`src/rtl/multiple_operand_adder_4x4.sv`:
```
// Four-operand unsigned adder: two carry-save levels of full adders followed by a
// ripple carry-propagate adder, with the result and a valid strobe registered.
module multiple_operand_adder_4x4 #(
  parameter int unsigned WIDTH = 4
) (
  input  logic             clk,
  input  logic             rst_n,
  input  logic             in_valid,
  input  logic [WIDTH-1:0] x,
  input  logic [WIDTH-1:0] y,
  input  logic [WIDTH-1:0] z,
  input  logic [WIDTH-1:0] w,
  output logic             out_valid,
  output logic [WIDTH+2:0] sum
);

  localparam int unsigned L2W  = WIDTH + 1;
  localparam int unsigned CPAW = WIDTH + 2;

  logic [WIDTH-1:0] w_s1;
  logic [WIDTH-1:0] w_c1;
  logic [L2W-1:0]   w_l2_a;
  logic [L2W-1:0]   w_l2_b;
  logic [L2W-1:0]   w_l2_c;
  logic [L2W-1:0]   w_s2;
  logic [L2W-1:0]   w_c2;
  logic [CPAW-1:0]  w_cpa_a;
  logic [CPAW-1:0]  w_cpa_b;
  logic [CPAW-1:0]  w_cpa_s;
  logic             w_carry;
  logic [WIDTH+2:0] w_result;

  logic             r_out_valid;
  logic [WIDTH+2:0] r_sum;

  // CSA level 1: one full adder per bit on x, y, z.
  assign w_s1 = x ^ y ^ z;
  assign w_c1 = (x & y) | (x & z) | (y & z);

  // CSA level 2: c1 carries weight 2, so it enters shifted left by one.
  assign w_l2_a = {1'b0, w_s1};
  assign w_l2_b = {w_c1, 1'b0};
  assign w_l2_c = {1'b0, w};
  assign w_s2   = w_l2_a ^ w_l2_b ^ w_l2_c;
  assign w_c2   = (w_l2_a & w_l2_b) | (w_l2_a & w_l2_c) | (w_l2_b & w_l2_c);

  assign w_cpa_a = {1'b0, w_s2};
  assign w_cpa_b = {w_c2, 1'b0};

  always_comb begin
    w_carry = 1'b0;
    w_cpa_s = '0;
    for (int i = 0; i < CPAW; i++) begin
      w_cpa_s[i] = w_cpa_a[i] ^ w_cpa_b[i] ^ w_carry;
      w_carry    = (w_cpa_a[i] & w_cpa_b[i]) | (w_cpa_a[i] & w_carry) |
                   (w_cpa_b[i] & w_carry);
    end
  end

  // Final carry is kept as the MSB; it is always 0 for in-range operands.
  assign w_result = {w_carry, w_cpa_s};

  always_ff @(posedge clk or negedge rst_n) begin
    if (!rst_n) begin
      r_out_valid <= 1'b0;
      r_sum       <= '0;
    end else begin
      r_out_valid <= in_valid;
      // Gate on in_valid so undefined operands never reach the register.
      if (in_valid) begin
        r_sum <= w_result;
      end
    end
  end

  assign out_valid = r_out_valid;
  assign sum       = r_sum;

endmodule

```
`config.mk`:
```
export PLATFORM = ihp-sg13g2
export DESIGN_NAME = multiple_operand_adder_4x4
export DESIGN_NICKNAME = d
export VERILOG_FILES = /design/src/rtl/multiple_operand_adder_4x4.sv
export SDC_FILE = /design/constraint.sdc
export NUM_CORES = 1
export LEC_CHECK = 0
export ABC_AREA = 0
export BUFFER_PORTS_ARGS = -buffer_cell sg13g2_buf_2
export CAP_MARGIN = 20
export CORE_AREA = 20 20 83 86
export DETAILED_ROUTE_END_ITERATION = 16
export DIE_AREA = 0 0 103 106
export SLEW_MARGIN = 20
export SYNTH_ARGS = -nofsm -noshare
export SYNTH_HDL_FRONTEND = slang
export SYNTH_SLANG_ARGS = --single-unit
```
`constraint.sdc`:
```
create_clock -name clk -period 1.7 [get_ports clk]
set_clock_uncertainty 0.1 [all_clocks]
set_input_delay 0.255 -clock clk [delete_from_list [all_inputs] [get_ports clk]]
set_output_delay 0.255 -clock clk [all_outputs]
set_load 0.1 [all_outputs]
```
==> results of run 1 <==
==> final timing paths <==
path	from	to	slack (ps)	cells past startpoint
min reg2reg	sum[0]$_DFFE_PN0P_	sum[0]$_DFFE_PN0P_	200	2
max	x[1]	sum[4]$_DFFE_PN0P_	340	8
max in group asynchronous	rst_n	out_valid$_DFF_PN0_	1240	1
min in group asynchronous	rst_n	sum[0]$_DFFE_PN0P_	230	1
min	in_valid	sum[4]$_DFFE_PN0P_	160	2
max reg2reg	sum[5]$_DFFE_PN0P_	sum[5]$_DFFE_PN0P_	1120	2
==> power breakdown <==
group / switching, mW / total (mW) / internal (mW)
Clock: 0.0378 / 0.0745 / 0.0366
Sequential: 0.0128 / 0.294 / 0.281
Combinational: 0.252 / 0.354 / 0.102
Total: 0.303 / 0.723 / 0.420
==> registers in the layout, indices dropped and copies added (netlist names) <==
| name | cells |
|---|---|
| sum | 6 |
| out_valid | 1 |
==> routing by layer <==
metal	global-route usage, %	up-vias
Metal3	4.575	8
Metal2	9.471	266
Metal4	0	0
Metal5	0	-
Metal1	-	360
==> cells by family after synthesis <==
logic type      after synthesis  share of synthesized area, %
other cells                   1                        0.6192
xor+xnor                     17                         21.05
mux                           2                         3.096
simple gates                 33                         25.23
compound gates               21                         17.64
buf+inv                       6                         3.096
flops                         7                         29.26
==> metrics by stage <==
stage                     area (um2)  hold WS [ps]  utilization (%)  total power, mW  cells
after floorplan                 1172         187.2                -           0.5747     87
after global placement          1392         190.6            36.88           0.6505    111
after detailed placement        1392         186.4            36.88           0.6554    111
after CTS                       1424         165.9            37.74           0.7302    115
after global routing            1424         167.8            37.74           0.7612    115
final                           1424         162.7            37.74           0.7230    115
==> cell usage in the layout, fill, tap and decap left out, drive strengths merged, types with 2 or more instances in the layout <==
| cell | n |
|---|---|
| buf | 29 |
| xnor2 | 15 |
| a21oi | 11 |
| nor2 | 8 |
| dfrbpq | 7 |
| o21ai | 6 |
| inv | 5 |
| nand2 | 5 |
| or2 | 4 |
| nor3 | 4 |
| nand4 | 4 |
| a221oi | 2 |
| xor2 | 2 |
| mux2 | 2 |
| nor2b | 2 |
==> final cells by class <==
class                   instances  area share, %
tie cells                       1         0.5096
repair buffers                 26          16.43
clock buffers                   3          1.911
clock inverters                 1         0.3822
flip-flops and latches          7          24.08
multi-input cells              73          55.16
inverters                       4          1.529
==> results.txt, run 1 <==
The run finished with clean final reports. The peak supply drop came out at 0.0008873 V. The wire length on Metal3 is ~1000 um. The clock transition at the registers of the reported paths came out at around 40 ps. The area growth from synthesis to layout is 21.52%. The critical path is of the in2reg type.

The minimum clock period is 1355 ps. The clock network latency to the later pin of the worst-skew pair is 150 ps. Timing analysis after detailed placement gives a worst setup slack of 192.1 ps. The remaining routing DRC violations is 0. The final hold violation count is 0.

The final-report setup violation count came out at 0. The number of nets in the layout came out at 135. At the worst endpoint, the required time is 1630 ps. The number of warnings printed during yosys synthesis is 1. The via count of the first global-routing pass came out at 680. Counting flops and latches in the post-synthesis netlist gives 7. The category of the worst setup path launch point is a primary input. The cell area that synthesis handed to floorplanning was 1172 um2. The area of the core is 3774 um2. The gate count after technology mapping came out at 87. The effective utilization at floorplan is a little under a third. The number of standard-cell rows in the floorplan came out at 16. The largest net degree at the start of global routing came out at 9. The final-layout fill cell count came out at 257.

The I/O pin count came out at 27. In this run the static leakage power is 151.6 nW. The least setup slack across all paths after layout is 344.9 ps. Summed over all nets, the half-perimeter wirelength after detailed placement is ~2000 um. The number of buffers created by CTS came out at 3. The register cell area after layout came out at about 340 um2.

The critical path goes through buf_2 > xnor2_1 > xnor2_1 > nand3_1 > a22oi_1 > o21ai_1 > xnor2_1 > a21oi_1. The slowest stage cell on the critical path is sg13g2_xnor2_1. The final antenna diode count came out at 0.

The count of vias placed by the detailed router came out at around 630. The synthesized design spends more area on one cell type than any other, namely sg13g2_dfrbpq_1. For this run, the slowest stage of the critical path takes 210 ps. In this run the top signal layer used is Metal4. In this run the remaining antenna-violating nets after routing total 0.

TritonCTS built the clock tree. Yosys instantiated no cell more often than sg13g2_xnor2_1. The first-pass GRT wire length came out at between 3000 and 4000 um. The global routing usage summed across all routing layers is 3.323%. The pre-antenna-repair detailed-routing pass consisted of 4 iterations. Summed over all failing endpoints, the final setup total negative slack is 0 ps. Setup repair after global routing left no endpoint under its margin. The initial DRC count is 22.

The number of max-slew violations in the final report came out at 0. The number of buffers inserted to repair setup after CTS came out at 0. The count of different cell masters after synthesis is 24. The highest attainable clock frequency came out at roughly 0.74 GHz. The count of cells resized by post-cts repair is 0. The H-tree level count came out at 1. The die height came out at around 110 um.

Dividing the synthesized area by the synthesized cell count gives 13.47 um2. By area the synthesized netlist is led by sg13g2_dfrbpq_1 (29%), sg13g2_xnor2_1 (19%), sg13g2_a21oi_1 (8.5%), sg13g2_nor2_1 (5.0%), sg13g2_o21ai_1 (4.6%). The data arrival time of the critical path is about 1300 ps. In the synthesized netlist, the cells that appear most often are sg13g2_xnor2_1 (15), sg13g2_a21oi_1 (11), sg13g2_nor2_1 (8). The fraction of final layout cells with drive strength greater than 1 is approximately a quarter. The multi-input combinational cells in the finished layout cover a total of between 700 and 800 um2.

The die boundary width is approximately 100 um. For this run the aggregate overflow at the end of global routing stands at 0. Summing the sequential cell areas from Yosys gives 29.26% of the chip area.

STA classifies the critical path endpoint as a register. The number of clock sinks is 7. The detail-routed net length per standard cell came out at about 21 um.

Grouping stages by cell kind, the critical path spends the most delay in XOR/XNOR gates. The number of buffers inserted by port buffering is 25. The number of violations of the max-capacitance limit came out at 0. The maximum clock insertion buffer count is 2. The routed wire length is 2393 um. The share of Yosys cell area claimed by the top area cell type is 29.26%. The ratio of routed vias to standard cells is 5.513.

The initial antenna violation count is 0. The last weighted congestion value of the routability-driven placer came out at 0.5064. The max-fanout violation count is 0. When the netlist entered floorplanning its net count stood at 106.

The number of tap cells added at floorplan is 0. For this design the ratio of total power to cell area is 507.7 nW/um2. The area of the die came out at 10920 um2.

The normalized max-slew margin is 88.10%. The period utilization came out at 79.71%. The most used flip-flop cell after synthesis is sg13g2_dfrbpq_1. In this run the worst hold path is classified as in2reg.

The cell occurring most often along the worst timing path is sg13g2_xnor2_1. The Metal4 routed wirelength came out at 16 um. In this run the worst path has a maximum fanout of 5. The Metal2 wire length came out at between 1000 and 1500 um. Clock tree synthesis selected as its root buffer the cell sg13g2_buf_2. After clock tree synthesis, the flow added hold-fix buffers numbering 0. The number of buffers and inverters on the critical path is 1.

The slew at the pin closest to its max-slew limit came out at 298.5 ps.
Power figures use the tool's default switching activity.
==> inputs of run 2 (changes only) <==
- clock period: 1.7 -> 1.2 ns (I/O delays scaled with it)
==> run 2 against run 1 <==
Effect of this change: power grew 47%; design area grew 17%; non-clock buffer count is 25 higher; worst setup slack worse by 310 ps; register-to-register slack worse by 500 ps; combinational power increased by 52%; sequential cell count did not move; sequential share of layout area shrank 3.5 points; core utilization is 6.3 points higher; critical path depth did not move; routed wire length rose by 5.2%; die area is the same.
==> results.txt, run 2 (same netlist as run 1, synthesis figures left out) <==
The run finished with clean final reports. The critical path starts at z[1]. The final-report setup violation count came out at 0 (unchanged). The slowest stage cell on the critical path is sg13g2_a221oi_1. The instance count on the critical path is 8 (unchanged). The max-fanout violation count came to 0 (unchanged). Counting stages on the worst path, the most repeated cell is sg13g2_or2_1. The signal on the critical path passes through buf_16 > or2_1 > a221oi_1 > xnor2_1 > a22oi_1 > o21ai_1 > a21oi_1 > or2_1. The Metal4 routed wirelength came to 23 um (+44%). The largest net degree at the start of global routing is 8 (-1). The remaining global-route overflow was 0 (unchanged). The data required time at the worst endpoint is 1140 ps (-490 ps). STA classifies the critical path endpoint as a register. The post-route cell area came to 1664 um2 (+17%). The aggregate negative setup slack was 0 ps (unchanged). The cell depth of the worst flop-to-flop path came to 2 (unchanged). The total area of multi-input combinational cells came out at 792.9 um2 (+0.92%). The initial DRC count came to 19 (-14%). The smallest hold slack is 51.76 ps (-111.0 ps).

The register cell area after layout came out at 342.9 um2 (unchanged). The effective utilization at floorplan was 31.06% (unchanged). The number of max-slew violations in the final report came out at 0 (unchanged). The count of TritonRoute iterations in the first routing pass is 4 (unchanged). The remaining routing DRC violations was 0 (unchanged).

The H-tree level count came out at 1 (unchanged). The normalized max-slew margin came out at 91.01% (+2.9 points). In the layout the commonest cells are sg13g2_buf_2 (26), sg13g2_buf_1 (26), sg13g2_xnor2_1 (15). The number of nets in the layout came out at 160 (+19%).

The number of buffers created by CTS came out at 3 (unchanged). Among cell families on the critical path, the largest total delay comes from compound AO/OA/AOI/OAI gates. The Metal2 wire length is 1448 um (+3.1%). The maximum fanout along the worst path is 5 (unchanged).

STA classifies the critical path startpoint as a primary input. The number of tap cells added at floorplan is 0 (unchanged). The highest attainable clock frequency came out at 0.8615 GHz. In this run the critical register-to-register path is captured at sum[5]$_DFFE_PN0P_. The detail-routed net length per standard cell is 17.99 um (-14%). The slack of the worst reg-to-reg path is 620 ps (-500 ps). The final-layout fill cell count came out at 252 (-1.9%). The first-pass GRT wire length came out at 4399 um (+11%). The sum of net half-perimeters after detailed placement is 2214 um (+8.6%). The number of violations of the max-capacitance limit came to 0 (unchanged).

The count of vias placed by the detailed router is 724 (+14%). The number of buffers and inverters on the critical path was 1 (unchanged). The area of the core is 3774 um2 (unchanged). The area of the die is 10920 um2 (unchanged). The data arrival time of the critical path came out at 1100 ps (-190 ps). The number of standard-cell rows in the floorplan came out at 16 (unchanged).

The delay contributed by the slowest stage of the critical path came out at 160 ps (-50 ps). The initial antenna violation count was 0 (unchanged). The final antenna diode count was 0 (unchanged). The number of clock sinks came to 7 (unchanged). Setup repair after global routing could not meet its margin everywhere. The period utilization came out at between 90% and 100%. The last weighted congestion value of the routability-driven placer came out at 0.5079 (+0.30%).

The ratio of routed vias to standard cells is 5.171 (-6.2%). The routed wire length is 2518 um (+5.2%). The min-delay analysis places its worst path in the category in2reg. The clock transition at the registers of the reported paths is 50 ps (about the same). The worst setup path is of the in2reg kind. The remaining antenna violation count after routing came out at 0 (unchanged). The fraction of final layout cells with drive strength greater than 1 is 21.43% (-2.9 points). The clock network latency to the later pin of the worst-skew pair came to 160 ps (about the same). The worst path in the final design needs a cycle of around 1200 ps, including I/O delays and setup. The global routing usage summed across all routing layers is 3.574% (+0.25 points).

The via count of the first global-routing pass was 765 (+13%). The static power due to leakage is 138.0 nW (-8.9%). The slew at the pin closest to its max-slew limit is 225.4 ps (-73.09 ps). The number of flip-flops in the largest register came out at 6 (unchanged). The worst hold path depth is 1 (-1). The die boundary width came out at 103 um (unchanged). The final hold violation count came out at 0 (unchanged).

In this run the worst setup path terminates at sum[5]$_DFFE_PN0P_. TritonCTS built the clock tree. The peak supply drop is 0.002210 V (+150%). The total power divided by cell area came out at 640.4 nW/um2 (+26%). The instance area at placement is 1566 um2 (+13%). The reg-to-reg startpoint is sum[5]$_DFFE_PN0P_. The maximum clock insertion buffer count came out at 2 (unchanged). The number of buffers inserted by port buffering came out at 25 (unchanged). The tree is rooted in a sg13g2_buf_2. The wire length on Metal3 came out at 1045 um (+7.4%). The I/O pin count is 27 (unchanged). The area overhead of the layout relative to synthesis came out at 41.95%. The die height is 106 um (unchanged).
[run 2: changes by cell type in the layout (fill, tap and decap cells not counted)]
cell           previous run  this run
sg13g2_buf_16             0         1
sg13g2_nor2_1             8         6
sg13g2_nor2_2             0         2
sg13g2_buf_1              1        26
sg13g2_buf_8              0         1
sg13g2_buf_2             28        26
[run 2: area by class of cell]
type,instances,share of cell area (%)
Clock buffer,3,1.636
Clock inverter,1,0.3272
Inverter,4,1.309
Multi-Input combinational cell,73,47.66
Sequential cell,7,20.61
Tie cell,1,0.4362
Timing Repair Buffer,51,28.03
[run 2: report_power, final]
| part | total [mW] | internal (mW) | switching, mW |
|---|---|---|---|
| sequential | 0.418 | 0.399 | 0.0194 |
| combinational | 0.539 | 0.171 | 0.368 |
| clock | 0.108 | 0.0519 | 0.0564 |
[run 2: worst min-delay path by stage]
| stage | to | slack (ps) | startpoint |
|---|---|---|---|
| 4_1_cts | out_valid$_DFF_PN0_ | 50 | in_valid |
| 6_report | out_valid$_DFF_PN0_ | 50 | in_valid |
| 2_1_floorplan | out_valid$_DFF_PN0_ | 110 | in_valid |
| 5_1_grt | out_valid$_DFF_PN0_ | 40 | in_valid |
| 3_5_place_dp | sum[2]$_DFFE_PN0P_ | 190 | sum[2]$_DFFE_PN0P_ |
| 3_3_place_gp | sum[2]$_DFFE_PN0P_ | 190 | sum[2]$_DFFE_PN0P_ |
[run 2: metrics by stage]
| step | worst slack (ps) | total power [mW] | utilization, % | instances |
|---|---|---|---|---|
| final | 39.20 | 1.065 | 44.09 | 140 |
| after CTS | 1.534 | 1.072 | 43.70 | 139 |
| after global routing | -64.05 | 1.131 | 44.09 | 140 |
| after detailed placement | -172.2 | 0.9560 | 41.49 | 135 |
| after global placement | -136.0 | 0.9433 | 41.49 | 135 |
| after floorplan | -44.75 | 0.8140 | - | 87 |
[run 2: per-layer routing]
metal | vias to the layer above | track usage (%) | share of wire, %
Metal2 | 307 | 9.701 | 58
Metal5 | - | 0 | 0
Metal4 | 0 | 0 | 0.91
Metal3 | 6 | 5.267 | 42
Metal1 | 411 | - | -
[run 2: timing repair]
item | 4_1_cts | 5_1_grt
pin swaps | 7 | 12
gates resized for setup | 3 | 2
setup buffers | 0 | 2
endpoints found under the setup margin | 2 | 3
hold buffers | 0 | 0
==> inputs of run 3 (changes only) <==
- GPL_TIMING_DRIVEN: unset -> 0
==> run 3 against run 2 <==
Effect of this change: final cell count is 10% lower; register-to-register slack hardly changed; sequential cell count stayed put; global-route usage is 0.24 points lower; non-clock buffer count is 14 lower; via count is 6.4% lower; power hardly changed; combinational power is 0.9% higher; sequential share of layout area is 0.44 points higher; critical path type unchanged.
==> results.txt, run 3 (same netlist as run 1, synthesis figures left out) <==
The last weighted congestion value of the routability-driven placer came out at 0.5104 (+0.49%). The normalized max-slew margin is 91.09% (about the same). The slack of the worst reg-to-reg path came out at 620 ps (about the same). The sum of net half-perimeters after detailed placement came out at 1964 um (-11%). The H-tree level count is 1 (unchanged). The data arrival time of the critical path came out at 1110 ps (about the same). The remaining antenna violation count after routing is 0 (unchanged).

The largest net degree at the start of global routing came out at 9 (+1). The first-pass GRT wire length came out at 4068 um (-7.5%). The initial antenna violation count is 0 (unchanged). The number of buffers created by CTS came out at 3 (unchanged). The highest attainable clock frequency is 0.8497 GHz (-1.4%). The clock transition at the registers of the reported paths is 40 ps (about the same).

STA classifies the critical path endpoint as a register. The run finished with clean final reports. The smallest hold slack is 23.85 ps (-27.91 ps). The cell at the root of the clock tree is sg13g2_buf_2.

Setup repair after global routing could not meet its margin everywhere. Tracing the worst setup path back leads to its startpoint at z[1]. The detail-routed net length per standard cell was 19.48 um (+8.3%).

The number of buffers inserted by port buffering was 25 (unchanged). The final-report setup violation count came out at 0 (unchanged). The path category of the worst min-delay check is in2reg. The final hold violation count is 0 (unchanged). The number of violations of the max-capacitance limit came to 0 (unchanged).

The cell count after placement came out at 113 (-16%). The cell depth of the worst flop-to-flop path came to 2 (unchanged). The max-fanout violation count came out at 0 (unchanged). The number of nets in the layout came out at 146 (-8.8%). The ratio of routed vias to standard cells was 5.381 (+4.1%). The static power due to leakage is 142.1 nW (+2.9%). The fraction of final layout cells with drive strength greater than 1 came out at 28.57% (+7.1 points). In the layout the commonest cells are sg13g2_buf_2 (25), sg13g2_xnor2_1 (15), sg13g2_buf_1 (10). The total power consumption of the routed design came out at 1.065 mW (about the same). In this run the critical register-to-register path is captured at sum[5]$_DFFE_PN0P_. The area of the die is 10920 um2 (unchanged). In this run the critical register-to-register path is launched from sum[5]$_DFFE_PN0P_. The clock network latency to the later pin of the worst-skew pair was 150 ps (about the same). The number of flip-flops in the largest register came to 6 (unchanged).

The number of tap cells added at floorplan came out at 0 (unchanged). The total power divided by cell area is 653.6 nW/um2 (+2.1%). The final standard cell count with taps included and fillers excluded was 126 (-10%). The remaining routing DRC violations is 0 (unchanged). The count of vias placed by the detailed router came to 678 (-6.4%). The remaining global-route overflow was 0 (unchanged). The period utilization came to 98.08% (+1.3 points). The library cell used most frequently in the layout, excluding fill and tap cells, is sg13g2_buf_2. The area of the core came out at 3774 um2 (unchanged). The routed wire length is 2454 um (-2.5%). The via count of the first global-routing pass came to 715 (-6.5%).

The minimum clock period is 1177 ps (+16.15 ps). The category of the worst setup path launch point is a primary input. The number of max-slew violations in the final report is 0 (unchanged). The post-route cell area is 1629 um2 (-2.1%).

The final antenna diode count came out at 0 (unchanged). The number of standard-cell rows in the floorplan came out at 16 (unchanged). The initial DRC count came out at 24 (+5). Following the worst setup path forward leads to its endpoint at sum[4]$_DFFE_PN0P_. By startpoint and endpoint, the worst setup path is classified as in2reg. The instance area at placement came out at 1406 um2 (-10%). The effective utilization at floorplan came out at 31.06% (unchanged). The count of TritonRoute iterations in the first routing pass is 3 (-1). The slew at the pin closest to its max-slew limit is 223.4 ps (-1.956 ps). The area overhead of the layout relative to synthesis is 39.01%. The data required time at the worst endpoint is 1130 ps (about the same). The number of clock sinks is 7 (unchanged).

The maximum clock insertion buffer count is 2 (unchanged). The peak supply drop came out at 0.001942 V (-12%). The die boundary width came out at 103 um (unchanged).

The global routing usage summed across all routing layers came out at 3.333% (-0.24 points). The maximum fanout along the worst path was 5 (unchanged). TritonCTS built the clock tree.

The die height is 106 um (unchanged). The I/O pin count came out at 27 (unchanged).
run 3: changes by cell type in the layout (fill, tap and decap cells not counted), moves of 2 or more:
cell,change
sg13g2_a21oi_1,-2
sg13g2_a21oi_2,+2
sg13g2_buf_1,-16
sg13g2_buf_8,+3
run 3: worst min path at each step:
| stage | from | depth (start not counted) | end |
|---|---|---|---|
| 2_1_floorplan | in_valid | 0 | out_valid$_DFF_PN0_ |
| 5_1_grt | in_valid | 1 | out_valid$_DFF_PN0_ |
| 3_5_place_dp | in_valid | 1 | out_valid$_DFF_PN0_ |
| 6_report | in_valid | 1 | out_valid$_DFF_PN0_ |
| 4_1_cts | in_valid | 1 | out_valid$_DFF_PN0_ |
| 3_3_place_gp | in_valid | 1 | out_valid$_DFF_PN0_ |
run 3: stage by stage:
stage	TNS (ps)	util, %	setup slack (ps)
2_1_floorplan	-81.00	-	-44.75
3_3_place_gp	-577.1	37.07	-221.9
3_5_place_dp	-684.2	37.26	-240.7
4_1_cts	0	40.72	5.933
5_1_grt	-224.9	43.17	-85.68
6_report	0	43.17	23.05
run 3: worst max-delay path, cell delays in order:
cell and delay [ps]:
sg13g2_buf_16 60, sg13g2_or2_1 110, sg13g2_a221oi_1 160, sg13g2_xnor2_1 130, sg13g2_a22oi_1 110, sg13g2_o21ai_1 160, sg13g2_xnor2_1 120, sg13g2_a21oi_1 70
run 3: where the power goes:
| part | switching [mW] | total (mW) | internal (mW) |
|---|---|---|---|
| clock network | 0.0508 | 0.103 | 0.0517 |
| registers | 0.0193 | 0.418 | 0.399 |
| logic | 0.368 | 0.544 | 0.176 |
| total | 0.438 | 1.06 | 0.627 |
run 3: repair_timing:
action                     in CTS  in global routing
hold buffers                    0                  0
resized for setup               4                 10
pin swaps                      10                 10
setup buffers                   8                  2
setup endpoints to repair       2                  4
run 3: layout make-up:
type	instances	area, um2
fill	246	2145
multi-input combinational	73	811.0
timing repair buffer	35	397.4
sequential	7	342.9
clock buffer	3	27.22
inverter	4	23.59
buffer	2	14.52
tie	1	7.258
clock inverter	1	5.443
run 3: metal layers:
layer   routed length, um  up-vias  GRT usage (%)
Metal5                  0        -              0
Metal2               1407      293          8.874
Metal3               1038        2          5.036
Metal4                  8        0              0
Metal1                  -      383              -
